### src/rtl/cp0_pkg.sv
// Shared constants for the coprocessor-0 block: register numbers, exception codes
// and SR/Cause field positions.
package cp0_pkg;

  localparam logic [4:0] CP0_COUNT   = 5'd9;
  localparam logic [4:0] CP0_COMPARE = 5'd11;
  localparam logic [4:0] CP0_SR      = 5'd12;
  localparam logic [4:0] CP0_CAUSE   = 5'd13;
  localparam logic [4:0] CP0_EPC     = 5'd14;
  localparam logic [4:0] CP0_PRID    = 5'd15;

  typedef enum logic [4:0] {
    EXC_INT     = 5'd0,
    EXC_ADEL    = 5'd4,
    EXC_ADES    = 5'd5,
    EXC_SYSCALL = 5'd8,
    EXC_RI      = 5'd10,
    EXC_OV      = 5'd12
  } exc_code_e;

  localparam int SR_IE_BIT     = 0;
  localparam int SR_EXL_BIT    = 1;
  localparam int SR_IM_LSB     = 10;
  localparam int CAUSE_EXC_LSB = 2;
  localparam int CAUSE_IP_LSB  = 10;
  localparam int CAUSE_TI_BIT  = 30;
  localparam int CAUSE_BD_BIT  = 31;

  // EPC always holds a word-aligned address.
  function automatic logic [31:0] word_align(input logic [31:0] addr);
    return {addr[31:2], 2'b00};
  endfunction

endpackage

### src/rtl/cp0_timer.sv
// Count/Compare timer with a sticky pending flag; only instantiated when the
// CP0_TIMER_EN build option is defined.
module cp0_timer (
  input  logic        clk_i,
  input  logic        rst_ni,
  input  logic        count_we_i,
  input  logic        compare_we_i,
  input  logic [31:0] wdata_i,
  output logic [31:0] count_o,
  output logic [31:0] compare_o,
  output logic        ti_o
);

  logic [31:0] count_q, count_d;
  logic [31:0] compare_q, compare_d;
  logic        ti_q, ti_d;

  // Next-state: a Compare write clears the pending flag even on a match cycle.
  always_comb begin
    count_d   = count_q + 32'd1;
    compare_d = compare_q;
    ti_d      = ti_q;
    if (count_we_i) begin
      count_d = wdata_i;
    end else begin
      count_d = count_q + 32'd1;
    end
    if (compare_we_i) begin
      compare_d = wdata_i;
      ti_d      = 1'b0;
    end else if (count_q == compare_q) begin
      ti_d = 1'b1;
    end else begin
      ti_d = ti_q;
    end
  end

  // Timer state registers.
  always_ff @(posedge clk_i or negedge rst_ni) begin
    if (!rst_ni) begin
      count_q   <= 32'd0;
      compare_q <= 32'd0;
      ti_q      <= 1'b0;
    end else begin
      count_q   <= count_d;
      compare_q <= compare_d;
      ti_q      <= ti_d;
    end
  end

  assign count_o   = count_q;
  assign compare_o = compare_q;
  assign ti_o      = ti_q;

endmodule

### src/rtl/cp0_unit.sv
// Coprocessor-0: SR/Cause/EPC/PRId, exception/interrupt request generation.
// Build option CP0_TIMER_EN adds Count(9)/Compare(11) and the Cause.TI source.
module cp0_unit
  import cp0_pkg::*;
#(
  parameter logic [31:0] PRID_VALUE = 32'h4255_4141,
  parameter int          HWINT_W    = 6
) (
  input  logic               clk,
  input  logic               reset,
  input  logic [4:0]         A1,
  input  logic [4:0]         A2,
  input  logic [31:0]        Din,
  input  logic               en,
  input  logic               EXLClr,
  input  logic [31:0]        VPC,
  input  logic               BDIn,
  input  logic [4:0]         ExcCodeIn,
  input  logic [HWINT_W-1:0] HWInt,
  output logic [31:0]        CP0Out,
  output logic [31:0]        EPCOut,
  output logic               Req
);

  logic [HWINT_W-1:0] im_q, im_d;
  logic [HWINT_W-1:0] ip_q, ip_d;
  logic               ie_q, ie_d;
  logic               exl_q, exl_d;
  logic               bd_q, bd_d;
  logic [4:0]         exc_code_q, exc_code_d;
  logic [31:0]        epc_q, epc_d;

  logic        int_req_s, exc_req_s, req_s, wr_en_s;
  logic        ti_s;
  logic [31:0] count_s, compare_s;
  logic [31:0] sr_word_s, cause_word_s, rd_data_s;

  assign int_req_s = ie_q & ~exl_q & ((|(HWInt & im_q)) | (ti_s & im_q[HWINT_W-1]));
  assign exc_req_s = (ExcCodeIn != 5'd0) & ~exl_q;
  assign req_s     = int_req_s | exc_req_s;
  // The faulting instruction must not leave a side effect, so Req vetoes its mtc0.
  assign wr_en_s   = en & ~req_s;

`ifdef CP0_TIMER_EN
  cp0_timer u_timer (
    .clk_i        (clk),
    .rst_ni       (reset),
    .count_we_i   (wr_en_s && (A2 == CP0_COUNT)),
    .compare_we_i (wr_en_s && (A2 == CP0_COMPARE)),
    .wdata_i      (Din),
    .count_o      (count_s),
    .compare_o    (compare_s),
    .ti_o         (ti_s)
  );
`else
  assign ti_s      = 1'b0;
  assign count_s   = 32'd0;
  assign compare_s = 32'd0;
`endif

  // Next-state: exception entry, then eret, then mtc0 (eret still lets the write land).
  always_comb begin
    im_d       = im_q;
    ie_d       = ie_q;
    exl_d      = exl_q;
    bd_d       = bd_q;
    exc_code_d = exc_code_q;
    epc_d      = epc_q;
    ip_d       = HWInt;
    if (req_s) begin
      exl_d      = 1'b1;
      bd_d       = BDIn;
      exc_code_d = int_req_s ? EXC_INT : ExcCodeIn;
      epc_d      = word_align(BDIn ? (VPC - 32'd4) : VPC);
    end else begin
      if (wr_en_s && (A2 == CP0_SR)) begin
        im_d  = Din[SR_IM_LSB +: HWINT_W];
        exl_d = Din[SR_EXL_BIT];
        ie_d  = Din[SR_IE_BIT];
      end else begin
        im_d = im_q;
      end
      if (wr_en_s && (A2 == CP0_EPC)) begin
        epc_d = word_align(Din);
      end else begin
        epc_d = epc_q;
      end
      if (EXLClr) begin
        exl_d = 1'b0;
      end else begin
        exl_d = exl_d;
      end
    end
  end

  // Architectural state registers.
  always_ff @(posedge clk or negedge reset) begin
    if (!reset) begin
      im_q       <= '0;
      ip_q       <= '0;
      ie_q       <= 1'b0;
      exl_q      <= 1'b0;
      bd_q       <= 1'b0;
      exc_code_q <= 5'd0;
      epc_q      <= 32'd0;
    end else begin
      im_q       <= im_d;
      ip_q       <= ip_d;
      ie_q       <= ie_d;
      exl_q      <= exl_d;
      bd_q       <= bd_d;
      exc_code_q <= exc_code_d;
      epc_q      <= epc_d;
    end
  end

  // Assemble the architected register views and the mfc0 read mux.
  always_comb begin
    sr_word_s                             = 32'd0;
    sr_word_s[SR_IM_LSB +: HWINT_W]       = im_q;
    sr_word_s[SR_EXL_BIT]                 = exl_q;
    sr_word_s[SR_IE_BIT]                  = ie_q;
    cause_word_s                          = 32'd0;
    cause_word_s[CAUSE_BD_BIT]            = bd_q;
    cause_word_s[CAUSE_TI_BIT]            = ti_s;
    cause_word_s[CAUSE_IP_LSB +: HWINT_W] = ip_q;
    cause_word_s[CAUSE_EXC_LSB +: 5]      = exc_code_q;
    case (A1)
      CP0_SR:      rd_data_s = sr_word_s;
      CP0_CAUSE:   rd_data_s = cause_word_s;
      CP0_EPC:     rd_data_s = epc_q;
      CP0_PRID:    rd_data_s = PRID_VALUE;
      CP0_COUNT:   rd_data_s = count_s;
      CP0_COMPARE: rd_data_s = compare_s;
      default:     rd_data_s = 32'd0;
    endcase
  end

  assign CP0Out = rd_data_s;
  assign EPCOut = epc_q;
  assign Req    = req_s;

endmodule
### config.mk
export PLATFORM = asap7
export DESIGN_NAME = cp0_unit
export DESIGN_NICKNAME = d
export VERILOG_FILES = /design/src/rtl/cp0_pkg.sv /design/src/rtl/cp0_timer.sv /design/src/rtl/cp0_unit.sv
export SDC_FILE = /design/constraint.sdc
export NUM_CORES = 1
export LEC_CHECK = 0
export ABC_AREA = 1
export BUFFER_PORTS_ARGS = -buffer_cell BUFx4_ASAP7_75t_R
export CAP_MARGIN = 30
export CORE_ASPECT_RATIO = 1.4
export CORE_MARGIN = 1.5
export CORE_UTILIZATION = 55
export CORNER = TC
export CTS_BUF_LIST = BUFx4_ASAP7_75t_R
export CTS_CLUSTER_DIAMETER = 5
export DETAILED_ROUTE_END_ITERATION = 8
export PLACE_DENSITY = 0.94
export REMOVE_ABC_BUFFERS = 1
export SLEW_MARGIN = 10
export SYNTH_ARGS = -nofsm -noshare
export SYNTH_HDL_FRONTEND = slang
export SYNTH_SLANG_ARGS = --single-unit
### constraint.sdc
# times in ps, capacitances in fF
create_clock -name clk -period 890 [get_ports clk]
set_clock_uncertainty 5 [all_clocks]
set_input_delay 133.5 -clock clk [delete_from_list [all_inputs] [get_ports clk]]
set_output_delay 133.5 -clock clk [all_outputs]
set_load 1 [all_outputs]
* Word level (Yosys, flattened, before mapping)
Cells that the tools add are included.
Word-level totals: input port bits 90, output and inout bits 65, memory bits (writable) 0, memory bits (read-only) 0, memories kept 0, latch bits 0, bits in registers 52
Cells by class: muxes and demuxes 8, shift operators 0, eq/ne operators 6, add/subtract/negate cells 1, reductions and logical operators 7, magnitude comparators 0, divide/modulo/power cells 0, multiply operators 0, bitwise gates (word level) 8
Operators with widths (count):
- 32-bit one-hot mux with 4 select lines | 1
- 32-bit two-way mux | 3
- 32-bit by 3-bit subtractor with 32-bit output (second input constant) | 1
- 5-bit by 4-bit equality test with 1-bit output (second input constant) | 6
- 6-bit AND | 1
- 6-bit OR reduction | 1
- 5-bit two-way mux | 1
- 5-bit nonzero test | 1
- 1-bit AND | 4
- 1-bit two-way mux | 3
- 3-bit nonzero test | 1
- 1-bit logical AND | 2
- 1-bit NOT | 2
- 2-bit AND reduction | 1
- 2-bit nonzero test | 1
- 1-bit bitwise OR | 1

* Depth between registers and ports, before layout
Gate-level depths: netlist (run 1).
depth after elaboration 10, gate-level depth with buffers 9, gate-level depth less buffers 9

* Least setup slack after synthesis (run 1)
OpenSTA, ideal clock, no wires.
path kind in2out, start point in A1[1], end point out CP0Out[3], arrival 273.8 ps, slack 477.7 ps, buffers on the path 1, stages 5, cells stage by stage INVx1 NOR2x1 AND3x1 BUFx2 AO32x1
Between the ends: cells in the longest elaborated chain, start to end 2
Ends and longest elaborated chain:
- start: declaration | line cp0_unit.sv:11 | input logic [4:0] A1,
- 5-bit by 4-bit equality test with 1-bit output | line cp0_unit.sv:128 | case (A1)
- 32-bit one-hot mux with 4 select lines * | line cp0_unit.sv:128
- end: declaration | line cp0_unit.sv:20 | output logic [31:0] CP0Out,
Every way passes the cells marked *; elsewhere a longest branch is shown, timed or not.

* Worst setup path in the final report (run 1)
start point in HWInt[0], end point out Req
Between the ends: cells in the longest elaborated chain, start to end 4
Ends and longest elaborated chain:
- start: declaration | line cp0_unit.sv:19 | input logic [HWINT_W-1:0] HWInt,
- 6-bit AND | line cp0_unit.sv:38 | assign int_req_s = ie_q & ~exl_q & ((|(HWInt & im_q)) | (ti_s & im_q[HWINT_W-1]));
- 6-bit OR reduction | line cp0_unit.sv:38
- 1-bit AND | line cp0_unit.sv:38
- 1-bit bitwise OR | line cp0_unit.sv:40 | assign req_s = int_req_s | exc_req_s;
- end: declaration | line cp0_unit.sv:22 | output logic Req
Every way passes these cells.

==> run_results.csv, run 1 <==
group,metric,value,unit
yosys,yosysUniqueCellTypes,31,
final_layout,antennaDiodeCount,0,
yosys,synth_ff_type,"DFFASRHQNx1",
die,initial_core_util,57.0,%
run_status,outcome,"finished, final reports clean",
final_layout,seqCellArea,19.0,um2
yosys,ys_ff_latch,50,
drt,drc,0,
drt,drtIter0Drc,99,
clock_tree,cts_tree,"built",
die,core-area,103,um2
final_layout,final_net_count,758,
drt,vias_per_cell,6.55,
sta,rsz0062_at_grt,"no",
drt,wl_m3,828,um
sta,tightestPinTransition,202,ps
die,ios,155,
yosys,synth.most_common_cell,"INVx1",
sta,setup_viol,0,
die,dieArea,179,um2
sta,hold_viol_final,0,
clock_tree,clkSinkCount,50,
sta,drv_slew,0,
final_layout,drive_gt1_share,31.7,%
run,drv_cap,0,
sta,period_minus_slack,561,ps
drt,m2_length,407,um
yosys,synth_top_area_share,32.2,%
clock_tree,ctsResizeCount,0,
yosys,synth_compound_area_share,24.6,%
drt,vias,4955,
setup_path,worst_ep_required_time,752,ps
clock_tree,cts_buffer_depth,2,
global_route,grt_pass1_wl,2.40,mm
clock_tree,clk_latency,59,ps
yosys,ys_top_cells_by_count,"INVx1 (83), NAND2x1 (58), NOR2x1 (56)",
yosys,synth_fa_ha_area_share,0,%
placed_design,gp_congestion,0.569,
setup_path,r2r-start,"im_q[0]",
setup_path,critPathLaunch,"HWInt[0]",
final_layout,final_cell_area,78.3,um2
yosys,synth_area,58.9,um2
drt,ant_nets,0,
yosys,synth.area.top_cells,"DFFASRHQNx1 (32%), NAND2x1 (8.6%), NOR2x1 (8.3%)",
die,row_count,44,
sta,finalSetupTns,0,ps
drt,totalWireLength,1.55,mm
yosys,yosysSeqAreaShare,32.2,%
setup_path,path_class,"in -> out",
final_layout,area_delta_synth_final,32.9,%
power,p_leak,0.0584,uW
global_route,grt_max_degree,51,
yosys,synth_comb_area_leader,"simple AND/OR/NAND/NOR gates",
power,cellPowerDensity,5030,nW/um2
clock_tree,cts_root_buf,"BUFx4",
drt,wl_m4,174,um
worst_hold_path,hp-start,"im_q[2]",
placed_design,placed_cell_area,77.6,um2
clock_tree,htreeDepth,2,
drt,wire_per_inst,2.05,um
clock_tree,numCtsBuffers,5,
clock_tree,postCtsHoldBufs,0,
worst_hold_path,hold_class,"reg -> reg",
clock_tree,cts.reportedPaths.clkPinSlew,28,ps
sta,period_share,63.1,%
worst_hold_path,holdPathStages,1,
global_route,grt_overflow_total,0,
yosys,synthesis.instances,480,
setup_path,critPathMaxFanout,27,
placed_design,io_buffer_count,150,
sta,max-slew-margin-rel,37.0,%
drt,drtPass1Iterations,4,
placed_design,hpwl,1.33,mm
yosys,synth_area_leader_cell,"DFFASRHQNx1",
global_route,grt_pass1_vias,4848,
yosys,synth_xor_area_share,4.90,%
die,die_w,11.7,um
setup_path,reg2reg_depth,9,
sta,max_freq,1780,MHz
yosys,synthSimpleGateAreaFrac,29.2,%
setup_path,start_kind,"input pin",
final_layout,fillCellCount,506,
yosys,synth_async_sr_flop_share,100,%
final_layout,multiInputGateArea,34.6,um2
global_route,track_usage,10.5,%
setup_path,end_kind,"output pin",
die,die_h,15.2,um
power,ir_worst_vdd,1410,uV
yosys,synth_warnings,1,
setup_path,cp.arrival,423,ps
yosys,avgSynthCellArea,0.123,um2
clock_tree,cts_setup_buffers,0,
## worst max-delay path, stage by stage
cell and delay [ps]:
BUFx4 21, AOI22x1 14, NAND2x1 18, OAI21x1 32, NAND2x2 77, BUFx3 66, BUFx4 44
## final cells by class
type / count / share of cell area [%]
timing repair buffer: 151 / 19.7
inverter: 85 / 4.79
sequential: 50 / 24.2
multi-input combinational: 323 / 44.2
clock buffer: 6 / 0.782
tie: 52 / 2.91
tap: 88 / 3.28
clock inverter: 2 / 0.149
## worst paths after layout
check                        endpoint  slack [ps]
max in group asynchronous   EPCOut[7]         758
min in group asynchronous  EPCOut[19]          86
setup / recovery                  Req         329
setup reg to reg            EPCOut[3]         402
hold / removal                im_q[2]          51
hold reg to reg               im_q[2]          51
## routing by layer
| layer | global-route usage [%] | part of all wire, % | up-vias |
|---|---|---|---|
| M7 | 0 | 0 | - |
| M5 | 5.39 | 8.8 | 0 |
| M4 | 2.72 | 11 | 112 |
| M1 | - | - | 1868 |
| M6 | 0 | 0 | 0 |
| M2 | 19.2 | 26 | 2582 |
| M3 | 23.5 | 53 | 393 |
## flip-flops by register name, summed over array words and instances (netlist names)
register / count
EPCOut: 30
im_q: 6
ip_q: 6
exc_code_q: 5
bd_q: 1
exl_q: 1
ie_q: 1
## cell families after synthesis
| group | after synthesis |
|---|---|
| buffers and inverters | 105 |
| other | 2 |
| DFF | 50 |
| AOI/OAI and AO/OA | 122 |
| and+or+nand+nor | 183 |
| xor gates and xnor gates | 18 |
## placed cells by master, fill, tap and decap left out, types with 2 or more instances in the layout
cell         synthesis  final
AO221x1              6      6
AND2x2              19     19
XNOR2x2             10     10
AO32x1               5      5
BUFx4                0    156
AOI21x1             37     37
OA21x2              10     10
OAI21x1             34     34
NOR2x1              56     56
INVx2                2      4
NOR3x1               2      2
INVx1               83     83
AOI22x1              2      2
AO21x1              13     13
NAND3x1             12     12
OAI22x1             12     12
AND4x1               2      2
TIEHIx1              1     50
AOI211x1             2      2
XOR2x2               8      8
AND3x1              28     28
TIELOx1              1      2
NAND2x1             58     58
DFFASRHQNx1         50     50
OR3x1                2      2
## power by group
part | leakage, uW | internal [uW] | switching (uW) | total, uW
sequential | 0.00908 | 112 | 16.9 | 128
clock | 0.000819 | 12.8 | 21.1 | 33.9
combinational | 0.0485 | 99.7 | 132 | 231
total | 0.0584 | 224 | 170 | 394
## per-stage QoR
stage | setup WS (ps) | util (%) | hold slack (ps) | total power [uW] | instances
3_3_place_gp | 339 | 75.1 | 51.4 | 357 | 749
5_1_grt | 321 | 75.8 | 52.7 | 409 | 757
6_report | 329 | 75.8 | 50.8 | 394 | 757
3_5_place_dp | 337 | 75.1 | 51.8 | 362 | 749
2_1_floorplan | 398 | - | 49.9 | 286 | 510
4_1_cts | 336 | 75.8 | 50.7 | 393 | 757
(Power assumes the default switching activity.)
==> run 2: changes to the inputs <==
--- a/config.mk
+++ b/config.mk
@@ -10,12 +10,12 @@
 export CAP_MARGIN = 30
 export CORE_ASPECT_RATIO = 1.4
 export CORE_MARGIN = 1.5
-export CORE_UTILIZATION = 55
+export CORE_UTILIZATION = 54
 export CORNER = TC
 export CTS_BUF_LIST = BUFx4_ASAP7_75t_R
 export CTS_CLUSTER_DIAMETER = 5
 export DETAILED_ROUTE_END_ITERATION = 8
-export PLACE_DENSITY = 0.94
+export PLACE_DENSITY = 0.93
 export REMOVE_ABC_BUFFERS = 1
 export SLEW_MARGIN = 10
 export SYNTH_ARGS = -nofsm -noshare
==> constraint.sdc (replaced) <==
# times in ps, capacitances in fF
create_clock -name clk -period 561 [get_ports clk]
set_clock_uncertainty 5 [all_clocks]
set_input_delay 84.15 -clock clk [delete_from_list [all_inputs] [get_ports clk]]
set_output_delay 84.15 -clock clk [all_outputs]
set_load 1 [all_outputs]
==> run 2 against run 1 <==
- critical path depth fell by 1
- count of clock-buffer cells in the layout fell by 1
- combinational power rose by 59%
- routed wire length fell by 1.1%
- final cell count rose by 0.40%
- via count fell by 0.10%
- core utilization fell by 2.5 points
- critical path type is now reg -> out
- largest power group unchanged
==> run_results.csv, run 2 (synthesis gave the netlist of run 1 again) <==
group,metric,value,unit
power,power,621,uW
sta,max-slew-margin-rel,52.5,%
clock_tree,cts_setup_buffers,0,
die,die_h,15.4,um
clock_tree,postCtsHoldBufs,0,
die,die_w,11.8,um
final_layout,antennaDiodeCount,0,
final_layout,largest_register_ffs,30,
setup_path,path_class,"reg -> out",
drt,drtIter0Drc,92,
worst_hold_path,holdPathStages,1,
setup_path,start_kind,"flip-flop",
clock_tree,cts_tree,"built",
final_layout,drive_gt1_share,31.8,%
drt,wl_m4,125,um
power,cellPowerDensity,7920,nW/um2
global_route,grt_pass1_vias,4801,
run,drv_cap,0,
clock_tree,cts_root_buf,"BUFx4",
sta,rsz0062_at_grt,"no",
setup_path,cp.arrival,355,ps
sta,drv_slew,0,
drt,wl_m3,784,um
drt,m2_length,459,um
drt,vias,4950,
die,core-area,107,um2
worst_hold_path,hold_class,"in -> reg",
placed_design,place_ws,118,ps
clock_tree,numCtsBuffers,5,
run_status,outcome,"finished, final reports clean",
global_route,grt_overflow_total,0,
final_layout,final_net_count,760,
clock_tree,clk_latency,58,ps
drt,wire_per_inst,2.02,um
clock_tree,htreeDepth,2,
setup_path,reg2reg_depth,8,
drt,ant_nets,0,
sta,tightestPinTransition,152,ps
sta,period_minus_slack,444,ps
die,ios,155,
die,row_count,45,
sta,fin_ws,117,ps
clock_tree,ctsResizeCount,0,
sta,hold_viol_final,0,
setup_path,worstPathCellList,"INVx1 -> AOI22x1 -> NAND2x1 -> OAI21x1 -> NAND2x2 -> BUFx4",
drt,vias_per_cell,6.51,
global_route,grt_max_degree,51,
placed_design,hpwl,1.32,mm
drt,totalWireLength,1.53,mm
clock_tree,cts.reportedPaths.clkPinSlew,28,ps
placed_design,io_buffer_count,150,
setup_path,critPathMaxFanout,21,
final_layout,area_delta_synth_final,33.1,%
setup_path,worst_ep_required_time,472,ps
setup_path,max_stage_delay,73,ps
sta,finalSetupTns,0,ps
sta,setup_viol,0,
setup_path,end_kind,"output pin",
final_layout,final_common_cell,"BUFx4",
clock_tree,cts_buffer_depth,2,
die,initial_core_util,55.1,%
global_route,track_usage,10.2,%
power,p_leak,0.0587,uW
final_layout,final_cell_mix,"BUFx4 (155), INVx1 (83), NAND2x1 (58), NOR2x1 (56)",
drt,drtPass1Iterations,4,
placed_design,gp_congestion,0.562,
drt,drc,0,
clock_tree,clkSinkCount,50,
sta,period_share,79.2,%
power,ir_worst_vdd,2230,uV
setup_path,crit_slowest_cell,"NAND2x2",
die,dieArea,182,um2
sta,max_freq,2250,MHz
global_route,grt_pass1_wl,2.36,mm
==> run 2: cell types whose count changed in the layout (fill, tap and decap cells not counted), sizes merged <==
| cell | before | now |
|---|---|---|
| BUF | 157 | 158 |
==> run 2: path summary, 6_finish.rpt <==
kind	start	endpoint	slack [ps]
worst max-delay path	im_q[1]	Req	117
worst min-delay path	HWInt[4]	ip_q[4]	26
worst max register to register	im_q[1]	EPCOut[6]	132
worst min register to register	im_q[0]	im_q[0]	51
max in group asynchronous	reset	im_q[3]	479
min in group asynchronous	reset	EPCOut[28]	37
==> run 2: layer usage <==
metal,part of all wire (%),up-vias,global-route usage [%]
M1,-,1871,-
M2,30,2590,19.6
M3,51,359,22.2
M4,8.2,130,1.94
M5,11,0,5.91
M6,0,0,0
M7,0,-,0
==> run 2: power by group <==
| part | internal (uW) | total, uW | switching [uW] |
|---|---|---|---|
| registers | 177 | 204 | 26.7 |
| logic | 158 | 367 | 208 |
| clock network | 17.5 | 50.7 | 33.2 |
| total | 353 | 621 | 268 |
==> run 2: worst max-delay path, delay by kind of cell, from the launching register on <==
kind / cells / cell delay [ps]
buffers and inverters: 2 / 75
DFF: 1 / 68
AOI/OAI and AO/OA: 2 / 47
and+or+nand+nor: 2 / 92
==> run 2: cell type report <==
cell class | count | area (um2)
well taps | 90 | 2.62
inverters | 85 | 3.75
flip-flops and latches | 50 | 19.0
clock buffers | 5 | 0.510
clock inverters | 2 | 0.131
fillers | 539 | 28.5
repair buffers | 153 | 15.6
multi-input cells | 323 | 34.6
tie cells | 52 | 2.27
==> run 2: stage by stage <==
step / hold slack [ps] / std cells / cell area, um2 / utilization, %
after global routing: 23.2 / 760 / 78.4 / 73.3
after CTS: 26.5 / 760 / 78.4 / 73.3
after global placement: 51.4 / 753 / 77.8 / 72.7
final: 25.9 / 760 / 78.4 / 73.3
after floorplan: 49.9 / 510 / 59.6 / -
after detailed placement: 52.1 / 753 / 77.8 / 72.7
==> run 3: changes to the inputs <==
==> constraint.sdc (replaced) <==
# times in ps, capacitances in fF
create_clock -name clk -period 455 [get_ports clk]
set_clock_uncertainty 5 [all_clocks]
set_input_delay 68.25 -clock clk [delete_from_list [all_inputs] [get_ports clk]]
set_output_delay 68.25 -clock clk [all_outputs]
set_load 1 [all_outputs]
==> run 3 against run 2 <==
- clock power grew 28%
- worst setup slack lost 30 ps
- core utilization grew 0.37 points
- worst hold slack lost 15 ps
- routed wire length grew 3.8%
- sequential share of layout area shrank 0.12 points
- final cell count grew 0.53%
- critical path depth is the same
- sequential power grew 23%
- count of clock-buffer cells in the layout is the same
- combinational power grew 25%
- sequential cell count is the same
- highest routed layer unchanged
==> run_results.csv, run 3 (synthesis gave the netlist of run 1 again) <==
group,metric,value,unit
drt,wire_per_inst,2.08,um
clock_tree,cts_root_buf,"BUFx4",
placed_design,io_buffer_count,150,
sta,fin_ws,86.3,ps
setup_path,critPathTopFamily,"flip-flops",
power,p_leak,0.0593,uW
final_layout,antennaDiodeCount,0,
worst_hold_path,whs_endpoint,"ip_q[4]",
run,drv_cap,0,
setup_path,cp.arrival,295,ps
die,die_h,15.4,um
clock_tree,postCtsHoldBufs,0,
clock_tree,cts.reportedPaths.clkPinSlew,27,ps
worst_hold_path,hp-start,"HWInt[4]",
setup_path,worstPathCellList,"INVx1 -> AOI22x1 -> NAND2x1 -> OAI21x1 -> NAND2x2 -> BUFx4",
global_route,use_m4,2.07,%
placed_design,place_ws,91.4,ps
setup_path,path_class,"reg -> out",
drt,drtPass1Iterations,4,
worst_hold_path,hold_class,"in -> reg",
clock_tree,ctsResizeCount,0,
global_route,track_usage,10.6,%
final_layout,largest_register_ffs,30,
final_layout,final_common_cell,"BUFx4",
sta,finalSetupTns,0,ps
die,core-area,107,um2
global_route,grt-busiest-layer,"M3",
power,cellPowerDensity,9810,nW/um2
final_layout,final_net_count,764,
sta,hold_viol_final,0,
drt,totalWireLength,1.59,mm
drt,drc,0,
global_route,grt_pass1_wl,2.43,mm
power,ir_worst_vdd,3710,uV
placed_design,hpwl,1.37,mm
setup_path,end_kind,"output pin",
clock_tree,htreeDepth,2,
clock_tree,numCtsBuffers,5,
drt,drtIter0Drc,60,
global_route,grt_use_m3,23.0,%
clock_tree,cts_buffer_depth,2,
die,ios,155,
clock_tree,clk_latency,58,ps
global_route,use_m2,19.7,%
drt,ant_nets,0,
setup_path,r2r-start,"im_q[1]",
global_route,grt_pass1_vias,4879,
sta,tightestPinTransition,145,ps
setup_path,worst_ep_required_time,382,ps
die,dieArea,182,um2
clock_tree,cts_tree,"built",
final_layout,area_delta_synth_final,33.8,%
final_layout,final_cell_mix,"BUFx4 (155), INVx1 (83), NAND2x1 (58), NOR2x1 (56)",
sta,rsz0062_at_grt,"no",
setup_path,critPathBufInv,2,
die,initial_core_util,55.1,%
setup_path,reg2reg_slack,101,ps
sta,drv_slew,0,
setup_path,start_kind,"flip-flop",
final_layout,drive_gt1_share,32.2,%
placed_design,gp_congestion,0.563,
setup_path,reg2reg_depth,9,
setup_path,critPathMaxFanout,8,
run_status,outcome,"finished, final reports clean",
clock_tree,cts_setup_buffers,0,
sta,setup_viol,0,
drt,vias_per_cell,6.50,
worst_hold_path,holdPathStages,1,
setup_path,crit_slowest_cell,"DFFASRHQNx1",
sta,period_share,81.0,%
setup_path,r2r-end,"EPCOut[22]",
sta,max-slew-margin-rel,54.6,%
sta,period_minus_slack,369,ps
die,die_w,11.8,um
drt,vias,4963,
setup_path,max_stage_delay,66,ps
die,row_count,45,
global_route,grt_overflow_total,0,
sta,max_freq,2710,MHz
clock_tree,clkSinkCount,50,
global_route,grt_max_degree,51,
## run 3: how the worst max path moves through the flow
stage | startpoint | endpoint | slack [ps] | cells after the start
after global placement | HWInt[0] | EPCOut[18] | 96 | 8
after CTS | im_q[1] | Req | 88 | 6
after detailed placement | HWInt[0] | EPCOut[18] | 91 | 8
final | im_q[1] | Req | 86 | 6
after global routing | im_q[1] | Req | 78 | 6
after floorplan | im_q[0] | EPCOut[22] | 15 | 9
## run 3: worst register-to-register path: stages (launching register included)
cell and delay, ps:
DFFASRHQNx1 68, INVx1 21, AOI22x1 14, NAND2x1 18
OAI21x1 31, NAND2x2 43, INVx2 69, NAND2x1 39
OAI21x1 17, NAND2x1 13
## run 3: report_power, final
| part | internal (uW) | leakage (uW) | total, uW | switching [uW] |
|---|---|---|---|---|
| sequential | 218 | 0.00908 | 251 | 33.2 |
| clock | 22.5 | 0.000801 | 64.9 | 42.5 |
| combinational | 196 | 0.0494 | 457 | 261 |
| total | 437 | 0.0593 | 773 | 336 |
## run 3: final cells by class
type	instances	area [um2]
Inverter	85	3.75
Timing Repair Buffer	157	15.9
Tap cell	90	2.62
Sequential cell	50	19.0
Tie cell	52	2.27
Clock buffer	5	0.510
Clock inverter	2	0.175
Multi-Input combinational cell	323	34.6
Fill cell	550	28.1
## run 3: routing by layer
metal	routed length [um]	up-vias
M1	-	1879
M2	443	2587
M3	813	376
M4	153	121
M5	180	0
M6	0	0
M7	0	-
## run 3: stage by stage
step                total power, uW  hold WS (ps)  std cells  utilization [%]  area (um2)
floorplan                       559          42.1        510                -        59.6
global placement                700          51.4        757             73.1        78.1
detailed placement              711          51.8        757             73.1        78.1
CTS                             773          9.73        764             73.7        78.8
global route                    801          7.55        764             73.7        78.8
finish                          773          10.9        764             73.7        78.8
